==> src/rtl/rr_pkg.sv <==
// Shared definitions for the round-robin arbiter client agents.
package rr_pkg;

    localparam int unsigned RR_ACK_LAT = 2;
    localparam int unsigned RR_WASTE_W = 8;

    function automatic int unsigned clog2(input int unsigned v);
        int unsigned r;
        int unsigned x;
        r = 0;
        x = (v > 0) ? v - 1 : 0;
        while (x > 0) begin
            r++;
            x = x >> 1;
        end
        return r;
    endfunction

endpackage

==> src/rtl/rr_requester_if.sv <==
// Job-in / request-grant / job-out handshake bundle for one arbiter port.
interface rr_requester_if #(
    parameter int unsigned DW = 8
) ();

    logic          in_valid;
    logic [DW-1:0] in_data;
    logic          in_ready;
    logic          req;
    logic          ack;
    logic          out_valid;
    logic [DW-1:0] out_data;

    modport master (
        input  in_valid, in_data, ack,
        output in_ready, req, out_valid, out_data
    );

    modport slave (
        output in_valid, in_data, ack,
        input  in_ready, req, out_valid, out_data
    );

endinterface

==> src/rtl/rr_job_fifo.sv <==
// DW x DEPTH synchronous job FIFO; full/empty decoded from the count register.
module rr_job_fifo
    import rr_pkg::*;
#(
    parameter int unsigned DW    = 8,
    parameter int unsigned DEPTH = 4
) (
    input  logic                    clock,
    input  logic                    reset_n,
    input  logic                    push,
    input  logic                    pop,
    input  logic [DW-1:0]           wdata,
    output logic [DW-1:0]           rdata,
    output logic [clog2(DEPTH):0]   count,
    output logic                    full,
    output logic                    empty
);

    localparam int unsigned AW = clog2(DEPTH);
    localparam logic [AW:0] FULL_CNT = (AW+1)'(DEPTH);

    logic [DW-1:0] mem [DEPTH];
    logic [AW-1:0] wr_ptr;
    logic [AW-1:0] rd_ptr;

    always_ff @(posedge clock) begin
        if (push) mem[wr_ptr] <= wdata;
    end

    always_ff @(posedge clock) begin
        if (!reset_n) begin
            wr_ptr <= '0;
            rd_ptr <= '0;
            count  <= '0;
        end else begin
            if (push) wr_ptr <= wr_ptr + AW'(1);
            if (pop)  rd_ptr <= rd_ptr + AW'(1);
            case ({push, pop})
                2'b10:   count <= count + (AW+1)'(1);
                2'b01:   count <= count - (AW+1)'(1);
                default: count <= count;
            endcase
        end
    end

    assign rdata = mem[rd_ptr];
    assign full  = (count == FULL_CNT);
    assign empty = (count == '0);

endmodule

==> src/rtl/rr_requester.sv <==
// Client agent for one arbiter port: queues jobs, requests while non-empty,
// pops one job per ack, and tracks wasted grants and starvation.
module rr_requester
    import rr_pkg::*;
#(
    parameter int unsigned DW       = 8,
    parameter int unsigned DEPTH    = 4,
    parameter int unsigned MAX_WAIT = 15
) (
    input  logic                   clock,
    input  logic                   reset_n,
    rr_requester_if.master         bus,
    output logic [clog2(DEPTH):0]  count,
    output logic [RR_WASTE_W-1:0]  wasted,
    output logic                   starve,
    input  logic                   clr_err
);

    localparam int unsigned WW = clog2(MAX_WAIT + 1);
    localparam logic [WW-1:0] WAIT_MAX = WW'(MAX_WAIT);

    logic          push;
    logic          pop;
    logic          full;
    logic          empty;
    logic [DW-1:0] rdata;
    logic [WW-1:0] wait_cnt;

    rr_job_fifo #(
        .DW    (DW),
        .DEPTH (DEPTH)
    ) u_fifo (
        .clock   (clock),
        .reset_n (reset_n),
        .push    (push),
        .pop     (pop),
        .wdata   (bus.in_data),
        .rdata   (rdata),
        .count   (count),
        .full    (full),
        .empty   (empty)
    );

    // An ack against an empty queue never consumes a same-edge push.
    assign push         = bus.in_valid & ~full;
    assign pop          = bus.ack & ~empty;
    assign bus.in_ready = ~full;
    assign bus.req      = (count != '0);

    always_ff @(posedge clock) begin
        if (!reset_n) begin
            bus.out_valid <= 1'b0;
            bus.out_data  <= '0;
        end else begin
            bus.out_valid <= pop;
            if (pop) bus.out_data <= rdata;
        end
    end

    always_ff @(posedge clock) begin
        if (!reset_n || clr_err) begin
            wasted <= '0;
        end else if (bus.ack && empty && wasted != '1) begin
            wasted <= wasted + RR_WASTE_W'(1);
        end
    end

    always_ff @(posedge clock) begin
        if (!reset_n) begin
            wait_cnt <= '0;
            starve   <= 1'b0;
        end else begin
            if (!bus.req || bus.ack) begin
                wait_cnt <= '0;
            end else if (wait_cnt != WAIT_MAX) begin
                wait_cnt <= wait_cnt + WW'(1);
            end
            if (clr_err) begin
                starve <= 1'b0;
            end else if (bus.req && !bus.ack && wait_cnt == WAIT_MAX - WW'(1)) begin
                starve <= 1'b1;
            end
        end
    end

endmodule

==> src/flat_wrapper.sv <==
// flat-port wrapper written by rule: the top's interface ports become plain ports
module rr_requester_flat import rr_pkg::*;
#(
    parameter int unsigned DW       = 8,
    parameter int unsigned DEPTH    = 4,
    parameter int unsigned MAX_WAIT = 15
)
  (clock, reset_n, count, wasted, starve, clr_err, bus_in_valid, bus_in_data, bus_ack, bus_in_ready, bus_req, bus_out_valid, bus_out_data);
  rr_requester_if #(.DW(DW)) bus_i ();
  input  logic clock;
  input  logic reset_n;
  output logic [clog2(DEPTH):0] count;
  output logic [RR_WASTE_W-1:0] wasted;
  output logic starve;
  input  logic clr_err;
  input wire logic [$bits(bus_i.in_valid)-1:0] bus_in_valid;
  input wire logic [$bits(bus_i.in_data)-1:0] bus_in_data;
  input wire logic [$bits(bus_i.ack)-1:0] bus_ack;
  output wire logic [$bits(bus_i.in_ready)-1:0] bus_in_ready;
  output wire logic [$bits(bus_i.req)-1:0] bus_req;
  output wire logic [$bits(bus_i.out_valid)-1:0] bus_out_valid;
  output wire logic [$bits(bus_i.out_data)-1:0] bus_out_data;
  assign bus_i.in_valid = bus_in_valid;
  assign bus_i.in_data = bus_in_data;
  assign bus_i.ack = bus_ack;
  assign bus_in_ready = bus_i.in_ready;
  assign bus_req = bus_i.req;
  assign bus_out_valid = bus_i.out_valid;
  assign bus_out_data = bus_i.out_data;
  rr_requester #(.DW(DW), .DEPTH(DEPTH), .MAX_WAIT(MAX_WAIT)) u_core (.clock(clock), .reset_n(reset_n), .bus(bus_i), .count(count), .wasted(wasted), .starve(starve), .clr_err(clr_err));
endmodule
==> config.mk <==
export PLATFORM = asap7
export DESIGN_NAME = rr_requester_flat
export DESIGN_NICKNAME = d
export VERILOG_FILES = /design/src/rtl/rr_pkg.sv /design/src/rtl/rr_requester_if.sv /design/src/rtl/rr_job_fifo.sv /design/src/rtl/rr_requester.sv /design/src/flat_wrapper.sv
export SDC_FILE = /design/constraint.sdc
export NUM_CORES = 1
export LEC_CHECK = 0
export BUFFER_PORTS_ARGS = -buffer_cell BUFx2_ASAP7_75t_R
export CORE_UTILIZATION = 53
export CORNER = WC
export CTS_BUF_LIST = BUFx4_ASAP7_75t_R BUFx8_ASAP7_75t_R BUFx16f_ASAP7_75t_R
export CTS_CLUSTER_DIAMETER = 15
export DETAILED_ROUTE_END_ITERATION = 12
export MAX_ROUTING_LAYER = M5
export PLACE_DENSITY = 0.75
export SLEW_MARGIN = 10
export SYNTH_ARGS = -nofsm -noshare
export SYNTH_HDL_FRONTEND = slang
export SYNTH_SLANG_ARGS = --single-unit
==> constraint.sdc <==
# times in ps, capacitances in fF
create_clock -name clock -period 350 [get_ports clock]
set_clock_uncertainty 20 [all_clocks]
set_input_delay 70 -clock clock [delete_from_list [all_inputs] [get_ports clock]]
set_output_delay 70 -clock clock [all_outputs]
set_load 3 [all_outputs]
==> results of run 1 <==
-- cell families (layout without fill, tap and decap cells) --
group           after synthesis  count (layout)  share of synthesized area [%]
compound gates               83              85                           19.9
buf+inv                      78             178                           10.5
xor+xnor                      4               4                           1.54
simple gates                118             119                           25.4
flops                        61              61                           42.7
-- worst max path at each step --
stage	start	endpoint	slack (ps)
2_1_floorplan	u_core.wasted[0]	u_core.wasted[6]	-42
3_3_place_gp	u_core.u_fifo.count[0]	u_core.u_fifo.mem[1][7]	-8
3_5_place_dp	u_core.u_fifo.wr_ptr[1]	u_core.u_fifo.mem[2][1]	-10
4_1_cts	u_core.u_fifo.count[1]	bus_in_ready	-61
5_1_grt	u_core.u_fifo.count[1]	bus_in_ready	-72
6_report	u_core.u_fifo.count[1]	bus_in_ready	-63
-- registers in the layout, summed over array words and instances (netlist names) --
| name | count |
|---|---|
| u_core.u_fifo.rd_ptr | 2 |
| u_core.starve | 1 |
| u_core.wasted | 8 |
| u_core.u_fifo.count | 3 |
| u_core.bus.out_data | 8 |
| u_core.bus.out_valid | 1 |
| u_core.u_fifo.mem | 32 |
| u_core.u_fifo.wr_ptr | 2 |
| u_core.wait_cnt | 4 |
-- area by class of cell --
type                    instances  area (um2)
fillers                       379        21.7
multi-input cells             208        20.6
flip-flops and latches         61        17.8
repair buffers                108        9.87
inverters                      54        2.58
well taps                      64        1.87
clock buffers                  12        1.37
clock inverters                 4       0.262
-- per-layer routing --
layer	vias to the layer above	part of all wire [%]
M7	-	0
M6	0	0
M5	0	3.3
M4	30	7.8
M3	193	49
M2	1773	39
M1	1336	-
-- cells in the final DEF (no fill, tap or decap), types with 2 or more instances in the layout --
master,count
OR3x1_ASAP7_75t_R,18
OR4x1_ASAP7_75t_R,5
AND3x1_ASAP7_75t_R,34
NAND2x1_ASAP7_75t_R,22
NOR2x1_ASAP7_75t_R,18
OA21x2_ASAP7_75t_R,10
XNOR2x2_ASAP7_75t_R,4
AND4x1_ASAP7_75t_R,3
DFFHQNx1_ASAP7_75t_R,61
INVx2_ASAP7_75t_R,12
BUFx6f_ASAP7_75t_R,22
OR2x2_ASAP7_75t_R,2
BUFx8_ASAP7_75t_R,2
BUFx2_ASAP7_75t_R,61
NOR2x2_ASAP7_75t_R,4
NAND2x2_ASAP7_75t_R,5
BUFx4_ASAP7_75t_R,10
INVx1_ASAP7_75t_R,42
AND2x2_ASAP7_75t_R,5
OA211x2_ASAP7_75t_R,25
BUFx3_ASAP7_75t_R,24
INVx3_ASAP7_75t_R,3
AO21x1_ASAP7_75t_R,42
OAI21x1_ASAP7_75t_R,7
-- worst register-to-register path, stage delays in order (launching register included) --
cell and delay, ps:
DFFHQNx1_ASAP7_75t_R 93, BUFx2_ASAP7_75t_R 44, NAND3x2_ASAP7_75t_R 19, BUFx3_ASAP7_75t_R 34, BUFx2_ASAP7_75t_R 37, OR3x1_ASAP7_75t_R 61
OR4x1_ASAP7_75t_R 62, AND3x1_ASAP7_75t_R 28
-- power by group through the flow --
stage / Clock [mW] / Sequential (mW) / Combinational (mW)
2_1_floorplan: 0 / 0.227 / 0.0837
3_3_place_gp: 0 / 0.229 / 0.0964
3_5_place_dp: 0 / 0.230 / 0.0973
4_1_cts: 0.116 / 0.223 / 0.109
5_1_grt: 0.122 / 0.226 / 0.121
6_report: 0.117 / 0.224 / 0.116
-- what timing repair did --
item                       4_1_cts  5_1_grt
setup buffers                   24       11
hold endpoints to repair         8        6
hold buffers                     6        3
setup endpoints to repair       31       72
gates resized for setup         53       35
gates cloned                     2        3
pin swaps                       26       16
-- metrics by stage --
step	TNS (ps)	instance area [um2]	utilization (%)	power, mW
2_1_floorplan	-46.9	42.2	-	0.311
3_3_place_gp	-117	46.9	61.7	0.326
3_5_place_dp	-147	46.9	61.7	0.327
4_1_cts	-2283	52.2	68.6	0.449
5_1_grt	-2390	54.4	71.5	0.469
6_report	-1832	54.4	71.5	0.457
==> results.txt, run 1 <==
* Seq pwr share: 49.0%
- Post-placement worst setup slack: -9.84 ps
- Wire length per cell: 1.73 um
- In this run the power spent charging and discharging nets is 0.127 mW.
* Relative max-transition margin: 66.5%
- Final-report hold violation count: 0
* Floorplan die area: 118 um2
- The congestion estimate from routability-driven global placement came to 0.572.
- Synthesized area divided by synthesized cell count: 0.121 um2
* Pin count of the biggest net entering global routing: 26
* Area Overhead vs Synth: 30.4%
- Comb power frac: 25.3%
* Worst hold path cell count: 2
- Sequential area share after synthesis: 42.7%
- Wire length on M4: 69 um
- Number of H-tree branching levels: 3
- CTS tree: done
- M2 WL: 348 um
- Buffers inserted during clock tree synthesis total 9.
- RSZ-0062 raised after global routing: yes
- Post-Layout Cell Count: 511
- RR Startpoint: u_core.u_fifo.count[1]
* Netlist area before placement: 41.7 um2
* GR Util M2: 20.3%
- Total GRT Usage: 11.3%
* Fmax achieved: 2.42 GHz
* Number of synthesized register bits: 61
- Synth cell types: 21
- Counting stages on the worst path, the most repeated cell is BUFx3_ASAP7_75t_R.
- Violation count after the first detailed-route iteration: 93
- Number of detailed-routing iterations run before antenna repair: 4
* Number of cells on the critical path: 5
* R2r setup slk: -48 ps
- Top cell type by total area after synthesis: DFFHQNx1_ASAP7_75t_R
- IR analysis of the VDD net gives a maximum drop of 2.54 mV.
- Global-route M3 utilization: 16.7%
- In this run the worst path has a maximum fanout of 3.
* Post-DR vias/cell: 6.52
- After clock tree synthesis, the clock-pin slew on the worst setup and hold paths is 31 ps.
- The total area inside the core boundary comes to 76.0 um2.
* Start point of the worst hold path: reset_n
- Of the available clock period, the critical path in the final layout requires 118%.
- The first global-routing pass estimated 1330 um of wire.
- Power spread over the standard cell area amounts to 8410 mW/mm2.
- In the post-synthesis netlist, the cell with the most instances is DFFHQNx1_ASAP7_75t_R.
- Latest clock arrival within the worst-skew pair: 89 ps
- Number of warnings printed during yosys synthesis: 1
- Area share of the leading cell type in the synthesized netlist: 42.7%
- Summed over all layers, the routed wires come to 886 um.
- The longest clock path from root to sink contains 2 buffers.
* Data arrival time of the worst path: 323 ps
- The signal on the critical path passes through BUFx3, NAND2x2, BUFx3, OR2x2, BUFx6f.
- Grt peak-use layer: M2
- Hold timing on the final database bottoms out at a slack of 6.15 ps.
* Endpoint with the worst hold slack: u_core.u_fifo.count[2]
- For this design, the sink count on the clock tree is 61.
- Cell internal power was estimated by the tool at 0.330 mW.
* Final setup viols: 64
- The HPWL after detailed placement is 547 um.
- At the pin with the least slew margin, the transition time is 107 ps.
- The via count of the first global-routing pass was 2889.
- Counting tap cells, the placed design contains a total of 450 instances.
- STA puts the critical path data required time at 260 ps.
- Net switching fraction of the power: 27.8%
- Result of the run: complete, but fails checks
- Share of total power in the clock network: 25.6%
* Max stage delay cell, worst path: DFFHQNx1_ASAP7_75t_R
* Minimum clock period: 413 ps
- In the synthesized netlist the async set-or-reset flop fraction comes to 0%.
* Class of the most critical hold timing path: in -> reg
- The max-slew violation total from the final report is 0.
- Critical path capture point type: output pin
* Initial core utilization: 54.8%
* Worst Path Class, Setup: reg -> out
- Max-cap violations in this run came to 0.
- Count of mapped cells out of synthesis: 344
- Capturing point of the worst reg2reg path: u_core.wasted[5]
- Across all layers, the routed design uses 3332 vias.
- Counting every net in the synthesized netlist gives 357.
* Post-route antenna net violation count: 0
* Global routing M4 resource utilization: 2.24%
* Standard-cell row count: 32
* Nets@finish: 455
- Of the cells placed in the final design, the portion with a size suffix greater than 1 is 43.2%.
- Buffers added on ports: 35
* Leakage Power: 749 nW
- Aggregate global routing overflow: 0
- The tree is rooted in a BUFx4_ASAP7_75t_R.
- Crit path setup slack, layout: -62.7 ps
- Wire segments on M3 add up to 438 um in the final route.
* Critical path launch point type: register
- In this run the horizontal extent of the chip is 10.9 um.
- Height of the chip: 10.9 um
* Antenna diode count: 0
- Violations in the final reports: setup timing
* Total DRC errors in the routed layout: 0
- Worst path buffer plus inverter count: 3
- In this run the count of I/O pins placed on the die edge is 36.
- Broken down by cell family, the worst path's largest delay share belongs to flip-flops.
* Worst r2r path cells: 7
- Cell types occupying the most area after synthesis: DFFHQNx1_ASAP7_75t_R (43%), AO21x1_ASAP7_75t_R (8.8%), AND3x1_ASAP7_75t_R (7.3%), OA211x2_ASAP7_75t_R (6.4%), INVx1_ASAP7_75t_R (5.7%)
* Top cells by instance count after synthesis: DFFHQNx1_ASAP7_75t_R (61), INVx1_ASAP7_75t_R (54), AO21x1_ASAP7_75t_R (42)
- For this run, the slowest stage of the critical path takes 93 ps.
* Most used DFF post-synth: DFFHQNx1_ASAP7_75t_R
Note: power is estimated with default switching activity, not from simulation.
==> run 2, diff against run 1 <==
--- a/config.mk
+++ b/config.mk
@@ -6,6 +6,7 @@
 export NUM_CORES = 1
 export LEC_CHECK = 0
 export BUFFER_PORTS_ARGS = -buffer_cell BUFx2_ASAP7_75t_R
+export CORE_MARGIN = 1.2
 export CORE_UTILIZATION = 53
 export CORNER = WC
 export CTS_BUF_LIST = BUFx4_ASAP7_75t_R BUFx8_ASAP7_75t_R BUFx16f_ASAP7_75t_R
==> run 2 against run 1 <==
Against the previous run:
- the run still ends with setup timing unresolved
- first-iteration DRC count decreased by 28%
- die area increased by 7.5%
- via count decreased by 6.2%
- clock-buffer cell count increased by 1
- critical path type unchanged
==> results.txt, run 2 (synthesized netlist as in run 1, its figures left out) <==
- The largest driver fanout on the critical path is 3 (unchanged).
- By instance count, the cell type seen most on the critical path is BUFx3_ASAP7_75t_R.
* Final-report hold violation count: 0 (unchanged)
* Nets@finish: 446 (-2.0%)
* Worst path buffer plus inverter count: 3 (unchanged)
- Ratio of cells with drive above 1 in the final layout: 41.1% (-2.1 points)
- The slowest stage of the critical path belongs to the cell DFFHQNx1_ASAP7_75t_R.
- Worst hold-check slack: 16.2 ps (+10.1 ps)
- Reg area: 17.8 um2 (unchanged)
- Flip-flop count of the largest register, all copies and words added: 32 (unchanged)
- The relative max-transition margin was 59.9% (-6.6 points).
* Overall via count from detail_route: 3125 (-6.2%)
* Final setup viols: 51 (-20%)
* Chain of cells forming the critical path: BUFx3, NAND2x2, BUFx3, OR2x2, BUFx6f
- The post-place instance area is 47.0 um2 (+0.19%).
- Among cell families on the critical path, the largest total delay comes from buffers and inverters.
* Pin count of the biggest net entering global routing: 26 (unchanged)
* Critical path launch point type: register
- Number of H-tree branching levels: 3 (unchanged)
* Peak supply drop: 2.68 mV (+5.6%)
* Maxcap violations: 0 (unchanged)
- Critical path capture point type: output pin
- Overall power of the completed layout: 0.467 mW (+2.0%)
- CTS tree: done
* Share of total power in the clock network: 27.7% (+2.1 points)
- The core outline area was 76.0 um2 (unchanged).
- The combinational group share of total power was 24.5% (-0.8 points).
- Data required time at the worst endpoint: 260 ps (about the same)
- Number of global-route vias before repair: 2860 (-1.0%)
- The max-slew violation total from the final report came to 0 (unchanged).
- The power share of the sequential group was 47.8% (-1.2 points).
- The cell area after layout is 54.0 um2 (-0.64%).
- The clock buffer count from CTS is 9 (unchanged).
* CTS Buffer Depth: 2 (unchanged)
- Total DRC errors in the routed layout: 0 (unchanged)
- The internal portion of total power is 0.343 mW (+4.1%).
* Post-DR vias/cell: 6.23 (-4.5%)
* Filler cells: 388 (+2.4%)
- Net switching fraction of the power: 26.3% (-1.4 points)
- Data arrival time of the worst path: 319 ps (-3 ps)
* Height of the chip: 11.3 um (+3.7%)
- The static leakage came to 751 nW (+0.26%).
- Final-layout setup total negative slack: -791 ps (+1041 ps)
* Clock Pin Slew Worst Setup and Hold Paths: 32 ps (about the same)
- The top cell types in the final layout, fill and taps aside, are DFFHQNx1_ASAP7_75t_R (61), BUFx2_ASAP7_75t_R (52), INVx1_ASAP7_75t_R (44).
- Counting flops per register, the top entry is u_core.u_fifo.mem.
- Slew of the pin with the lowest slew margin: 128 ps (+21.2 ps)
* Violations in the final reports: setup timing
- The number of detailed-routing iterations run before antenna repair came to 4 (unchanged).
- Violation count after the first detailed-route iteration: 67 (-28%)
- Standard-cell row count: 32 (unchanged)
- Class of the most critical hold timing path: in -> reg
- The detailed-placement wirelength estimate is 535 um (-2.3%).
- The share of the cycle needed by the critical path after routing came to 117% (-0.99 points).
- Weighted congestion at the end of routability-driven global placement: 0.589 (+3.0%)
- Fmax achieved: 2.44 GHz (+0.85%)
- Minimum clock period: 409 ps (-3.48 ps)
- The number of port buffers was 35 (unchanged).
* Top-level port count: 36 (unchanged)
* Initial core utilization: 54.8% (unchanged)
- Crit path setup slack, layout: -59.2 ps (+3.48 ps)
- The library cell used most frequently in the layout, excluding fill and tap cells, is DFFHQNx1_ASAP7_75t_R.
- The highest cell delay on the worst timing path came to 90 ps (-3 ps).
* Clock Sinks: 61 (unchanged)
- The tree is rooted in a BUFx4_ASAP7_75t_R.
* Chip width: 11.3 um (+3.7%)
- Global-route wire length before repair: 1260 um (-5.0%)
- Switching power: 0.123 mW (-3.3%)
- The area of the multi-input gates was 20.3 um2 (-1.5%).
- The number of nets still failing antenna checks after routing was 0 (unchanged).
- Setup repair after global routing could not meet its margin everywhere.
- Result of the run: complete, but fails checks
* Antenna diode count: 0 (unchanged)
- Worst Path Class, Setup: reg -> out
- Total GRT Usage: 10.2% (-1.1 points)
- The total wire length after detailed routing was 809 um (-8.7%).
- Largest regs: u_core.u_fifo.mem (32), u_core.bus.out_data (8), u_core.wasted (8)
* Floorplan die area: 127 um2 (+7.5%)
- The total power divided by cell area is 8640 mW/mm2 (+2.7%).
- Latest clock arrival within the worst-skew pair: 90 ps (about the same)
- Wire length per cell: 1.61 um (-7.1%)
* Area Overhead vs Synth: 29.5%
- Aggregate global routing overflow: 0 (unchanged)
-- run 2: layout make-up --
type / instances / share of cell area [%]
Sequential cell: 61 / 32.9
Inverter: 54 / 4.72
Clock buffer: 13 / 3.13
Clock inverter: 3 / 0.324
Tap cell: 64 / 3.45
Multi-Input combinational cell: 207 / 37.6
Timing Repair Buffer: 100 / 17.8
-- run 2: power by group through the flow --
stage	clock [mW]	combinational (mW)	sequential, mW
final	0.129	0.114	0.223
after CTS	0.129	0.105	0.223
after global placement	0	0.0971	0.229
after detailed placement	0	0.0976	0.229
after floorplan	0	0.0837	0.227
after global routing	0.135	0.121	0.225
-- run 2: metal layers --
metal	vias up	track usage, %	wire length, um
M3	140	14.9	385
M5	0	2.53	20
M2	1646	18.0	331
M6	0	-	0
M1	1317	-	-
M4	22	2.73	72
M7	-	-	0
-- run 2: stage by stage --
step	utilization, %	std cells	worst slack (ps)
3_5_place_dp	61.8	450	-6.86
3_3_place_gp	61.8	450	-7.35
5_1_grt	71.0	502	-72.2
2_1_floorplan	-	344	-41.6
6_report	71.0	502	-59.2
4_1_cts	67.6	489	-60.6
-- run 2: final timing paths --
kind | start | slack [ps] | cells after the start | to
worst max-delay path | u_core.u_fifo.count[1] | -59 | 5 | bus_in_ready
worst min-delay path | clr_err | 16 | 5 | u_core.wasted[7]
worst max register to register | u_core.u_fifo.count[0] | -26 | 7 | u_core.wasted[1]
worst min register to register | u_core.u_fifo.mem[2][4] | 76 | 2 | u_core.u_fifo.mem[2][4]
-- run 2: worst reg2reg max path, stage by stage (launching register included) --
cell and delay, ps:
DFFHQNx1_ASAP7_75t_R 90, BUFx6f_ASAP7_75t_R 35, BUFx6f_ASAP7_75t_R 24, BUFx12f_ASAP7_75t_R 24
AND4x2_ASAP7_75t_R 58, OAI21x1_ASAP7_75t_R 42, OAI21x1_ASAP7_75t_R 25, AND3x1_ASAP7_75t_R 38
-- run 2: timing repair --
item | 4_1_cts | 5_1_grt
hold buffers | 7 | 3
hold endpoints to repair | 11 | 6
gates resized for setup | 33 | 50
setup buffers | 14 | 10
pin swaps | 24 | 10
endpoints found under the setup margin | 30 | 61
cloned | 2 | 1
==> run 3, diff against run 2 <==
--- a/config.mk
+++ b/config.mk
@@ -6,14 +6,15 @@
 export NUM_CORES = 1
 export LEC_CHECK = 0
 export BUFFER_PORTS_ARGS = -buffer_cell BUFx2_ASAP7_75t_R
-export CORE_MARGIN = 1.2
-export CORE_UTILIZATION = 53
+export CAP_MARGIN = 20
+export CORE_MARGIN = 1
+export CORE_UTILIZATION = 45
 export CORNER = WC
 export CTS_BUF_LIST = BUFx4_ASAP7_75t_R BUFx8_ASAP7_75t_R BUFx16f_ASAP7_75t_R
 export CTS_CLUSTER_DIAMETER = 15
 export DETAILED_ROUTE_END_ITERATION = 12
 export MAX_ROUTING_LAYER = M5
-export PLACE_DENSITY = 0.75
+export PLACE_DENSITY = 0.65
 export SLEW_MARGIN = 10
 export SYNTH_ARGS = -nofsm -noshare
 export SYNTH_HDL_FRONTEND = slang
==> run 3 against run 2 <==
Against the previous run:
- the flow still finishes with violations (setup timing)
- non-clock buffer count shrank 2
- global-route usage shrank 1.0 points
- clock-buffer cell count shrank 1
- combinational power is essentially flat
- via count shrank 1.4%
- cell count grew 0.40%
- sequential power is essentially flat
- first-iteration DRC count grew 25%
- die area grew 6.4%
- register-to-register slack lost 13 ps
- routed wire length shrank 5.3%
- critical endpoint unchanged
==> results.txt, run 3 (synthesized netlist as in run 1, its figures left out) <==
- The standard-cell row count came to 35 (+9.4%).
- Overall power of the completed layout: 0.451 mW (-3.3%)
- STA classifies the critical path endpoint as an output pin.
* Pin count of the biggest net entering global routing: 22 (-15%)
- The final net count is 442 (-0.90%).
- Start point of the worst hold path: reset_n
- Area of the core: 90.3 um2 (+19%)
* Share of total power in the clock network: 25.7% (-2.0 points)
- The total wire length after detailed routing came to 766 um (-5.3%).
- The power share of the sequential group is 49.4% (+1.6 points).
- Latest clock arrival within the worst-skew pair: 89 ps (-2 ps)
- The M2 capacity usage during global routing was 16.3% (-1.7 points).
- The number of clock sinks came to 61 (unchanged).
* Ratio of cells with drive above 1 in the final layout: 39.9% (-1.2 points)
- M2 WL: 326 um (-1.5%)
- Number of H-tree branching levels: 3 (unchanged)
- Comb power frac: 24.9% (+0.4 points)
- The max-slew violation total from the final report came to 0 (unchanged).
- Worst hold-check slack: 24.5 ps (+8.24 ps)
- The effective utilization at floorplan is 46.2% (-8.7 points).
- Data arrival time of the worst path: 316 ps (-3 ps)
- Commonest cells after routing, fill and taps aside: DFFHQNx1_ASAP7_75t_R (61), BUFx2_ASAP7_75t_R (55), INVx1_ASAP7_75t_R (45)
* End-of-flow core utilization: 59.3% (-12 points)
- The area of all sequential standard cells was 17.8 um2 (unchanged).
- Aggregate global routing overflow: 0 (unchanged)
- The count of final hold-check violations came to 0 (unchanged).
- Buffers added on ports: 35 (unchanged)
* Area Overhead vs Synth: 28.5%
- Number of detailed-routing iterations run before antenna repair: 4 (unchanged)
- The routed wire length on M3 was 367 um (-4.7%).
* Flip-flop count of the largest register, all copies and words added: 32 (unchanged)
- M2 is the most crowded layer.
- The wire length on M4 is 54 um (-25%).
- Post-Place Cell Area: 46.9 um2 (about the same)
* Leakage Power: 740 nW (-1.5%)
- Number of global-route vias before repair: 2845 (-0.52%)
- The setup slack on the worst flop-to-flop path was -39 ps (-13 ps).
* Maxcap violations: 0 (unchanged)
* Violation count after the first detailed-route iteration: 84 (+25%)
* Worst hold path cell count: 4 (-1)
- The maximum clock frequency came to 2.46 GHz (+0.83%).
- The run finished, with violations left.
* Capturing point of the worst reg2reg path: u_core.u_fifo.mem[2][3]
* Largest regs: u_core.u_fifo.mem (32), u_core.bus.out_data (8), u_core.wasted (8)
- The least setup slack across all paths after layout was -55.9 ps (+3.39 ps).
* Endpoint with the worst hold slack: u_core.wasted[7]
- Placed wire-length estimate after detailed placement: 535 um (about the same)
* Net switching fraction of the power: 27.1% (+0.80 points)
- Height of the chip: 11.6 um (+3.2%)
* Final std cell area, no fill: 53.6 um2 (-0.84%)
- Setup repair after global routing could not meet its margin everywhere.
- Most common cell after layout, fill and taps aside: DFFHQNx1_ASAP7_75t_R
* Final setup viols: 44 (-14%)
- Post-route antenna net violation count: 0 (unchanged)
- Total DRC errors in the routed layout: 0 (unchanged)
- Global-route M3 utilization: 13.7% (-1.3 points)
- The chip width came to 11.6 um (+3.2%).
* Floorplan die area: 135 um2 (+6.4%)
- The count of inserted antenna diode cells was 0 (unchanged).
- TritonCTS built the clock tree.
* Data required time at the worst endpoint: 260 ps (about the same)
- The global routing usage summed across all routing layers came to 9.17% (-1.0 points).
- Post-Layout Cell Count: 504 (+0.40%)
- Switching power: 0.122 mW (-0.35%)
- Violations in the final reports: setup timing
- The routing usage on M4 is 2.45% (-0.28 points).
- The worst-case reg-to-reg path depth is 7 (unchanged).
* Slew of the pin with the lowest slew margin: 123 ps (-5.04 ps)
- Cell chosen for the clock root: BUFx4_ASAP7_75t_R
- Final critical-path share of the clock period: 116% (-0.97 points)
- Top-level port count: 36 (unchanged)
* Footprint of the multi-input gates: 20.0 um2 (-1.5%)
* Class of the most critical hold timing path: in -> reg
- Wire length per cell: 1.52 um (-5.7%)
* Largest register by flop count: u_core.u_fifo.mem
- The largest driver fanout on the critical path was 2 (-1).
* Internal power consumption: 0.328 mW (-4.3%)
- The worst supply voltage drop on vdd came to 3.39 mV (+27%).
- Worst Path Class, Setup: reg -> out
* Post-DR vias/cell: 6.11 (-1.8%)
- The count of fill cells added during filler insertion came to 480 (+24%).
* Num CTS Buffers: 9 (unchanged)
* Minimum clock period: 406 ps (-3.39 ps)
- RR Startpoint: u_core.u_fifo.count[0]
* Clock Pin Slew Worst Setup and Hold Paths: 31 ps (about the same)
- The deepest clock path buffer count was 2 (unchanged).
* Critical path launch point type: register
- The first-pass GRT wire length is 1250 um (-0.95%).
- Weighted congestion at the end of routability-driven global placement: 0.539 (-8.5%)
* Cell Count Post-Placement: 452 (+0.44%)
* Relative max-transition margin: 61.5% (+1.6 points)
- The number of vias after detailed routing was 3080 (-1.4%).
- The total power divided by cell area is 8420 mW/mm2 (-2.5%).
run 3: metal layers:
| metal | share of wire (%) | vias up |
|---|---|---|
| M7 | 0 | - |
| M6 | 0 | 0 |
| M5 | 2.2 | 0 |
| M4 | 7.0 | 22 |
| M3 | 48 | 129 |
| M2 | 43 | 1626 |
| M1 | - | 1303 |
run 3: how the worst max path moves through the flow:
stage,start,depth (start not counted),slack [ps],to
6_report,u_core.u_fifo.count[0],5,-56,bus_in_ready
5_1_grt,u_core.u_fifo.count[1],5,-68,bus_in_ready
4_1_cts,u_core.u_fifo.count[1],5,-54,bus_in_ready
3_5_place_dp,u_core.u_fifo.wr_ptr[1],4,-5,u_core.u_fifo.mem[2][2]
3_3_place_gp,u_core.u_fifo.wr_ptr[1],4,0.5,u_core.u_fifo.mem[2][0]
2_1_floorplan,u_core.wasted[0],6,-42,u_core.wasted[6]
run 3: worst max-delay path, cell delays in order, from the launching register on:
cell	delay, ps
DFFHQNx1_ASAP7_75t_R	89
BUFx6f_ASAP7_75t_R	36
NAND2x2_ASAP7_75t_R	14
BUFx3_ASAP7_75t_R	26
OR2x2_ASAP7_75t_R	36
BUFx6f_ASAP7_75t_R	28
run 3: what timing repair did:
action                                  in CTS  in global routing
endpoints found under the setup margin      26                 64
setup buffers                               20                  8
pin swaps                                    6                  6
gates resized for setup                     33                 46
hold buffers                                 7                  3
endpoints found under the hold margin       10                  5
run 3: final cells by class:
type                            count  share of cell area (%)
Sequential cell                    61                    33.2
Timing Repair Buffer               98                    17.7
Inverter                           54                    4.84
Clock buffer                       12                    2.56
Tap cell                           70                    3.81
Clock inverter                      4                   0.490
Multi-Input combinational cell    205                    37.4
run 3: stage by stage:
step                      setup TNS, ps  setup slack [ps]
final                             -1222             -55.9
after global routing              -1777             -67.9
after CTS                          -527             -53.7
after detailed placement          -45.3             -4.81
after global placement                0             0.476
after floorplan                   -46.9             -41.6
run 3: power by group through the flow:
| stage | Sequential, mW | Combinational [mW] | Clock, mW |
|---|---|---|---|
| final | 0.223 | 0.113 | 0.116 |
| after global routing | 0.224 | 0.119 | 0.122 |
| after CTS | 0.223 | 0.103 | 0.116 |
| after detailed placement | 0.229 | 0.0975 | 0 |
| after global placement | 0.229 | 0.0972 | 0 |
| after floorplan | 0.227 | 0.0837 | 0 |
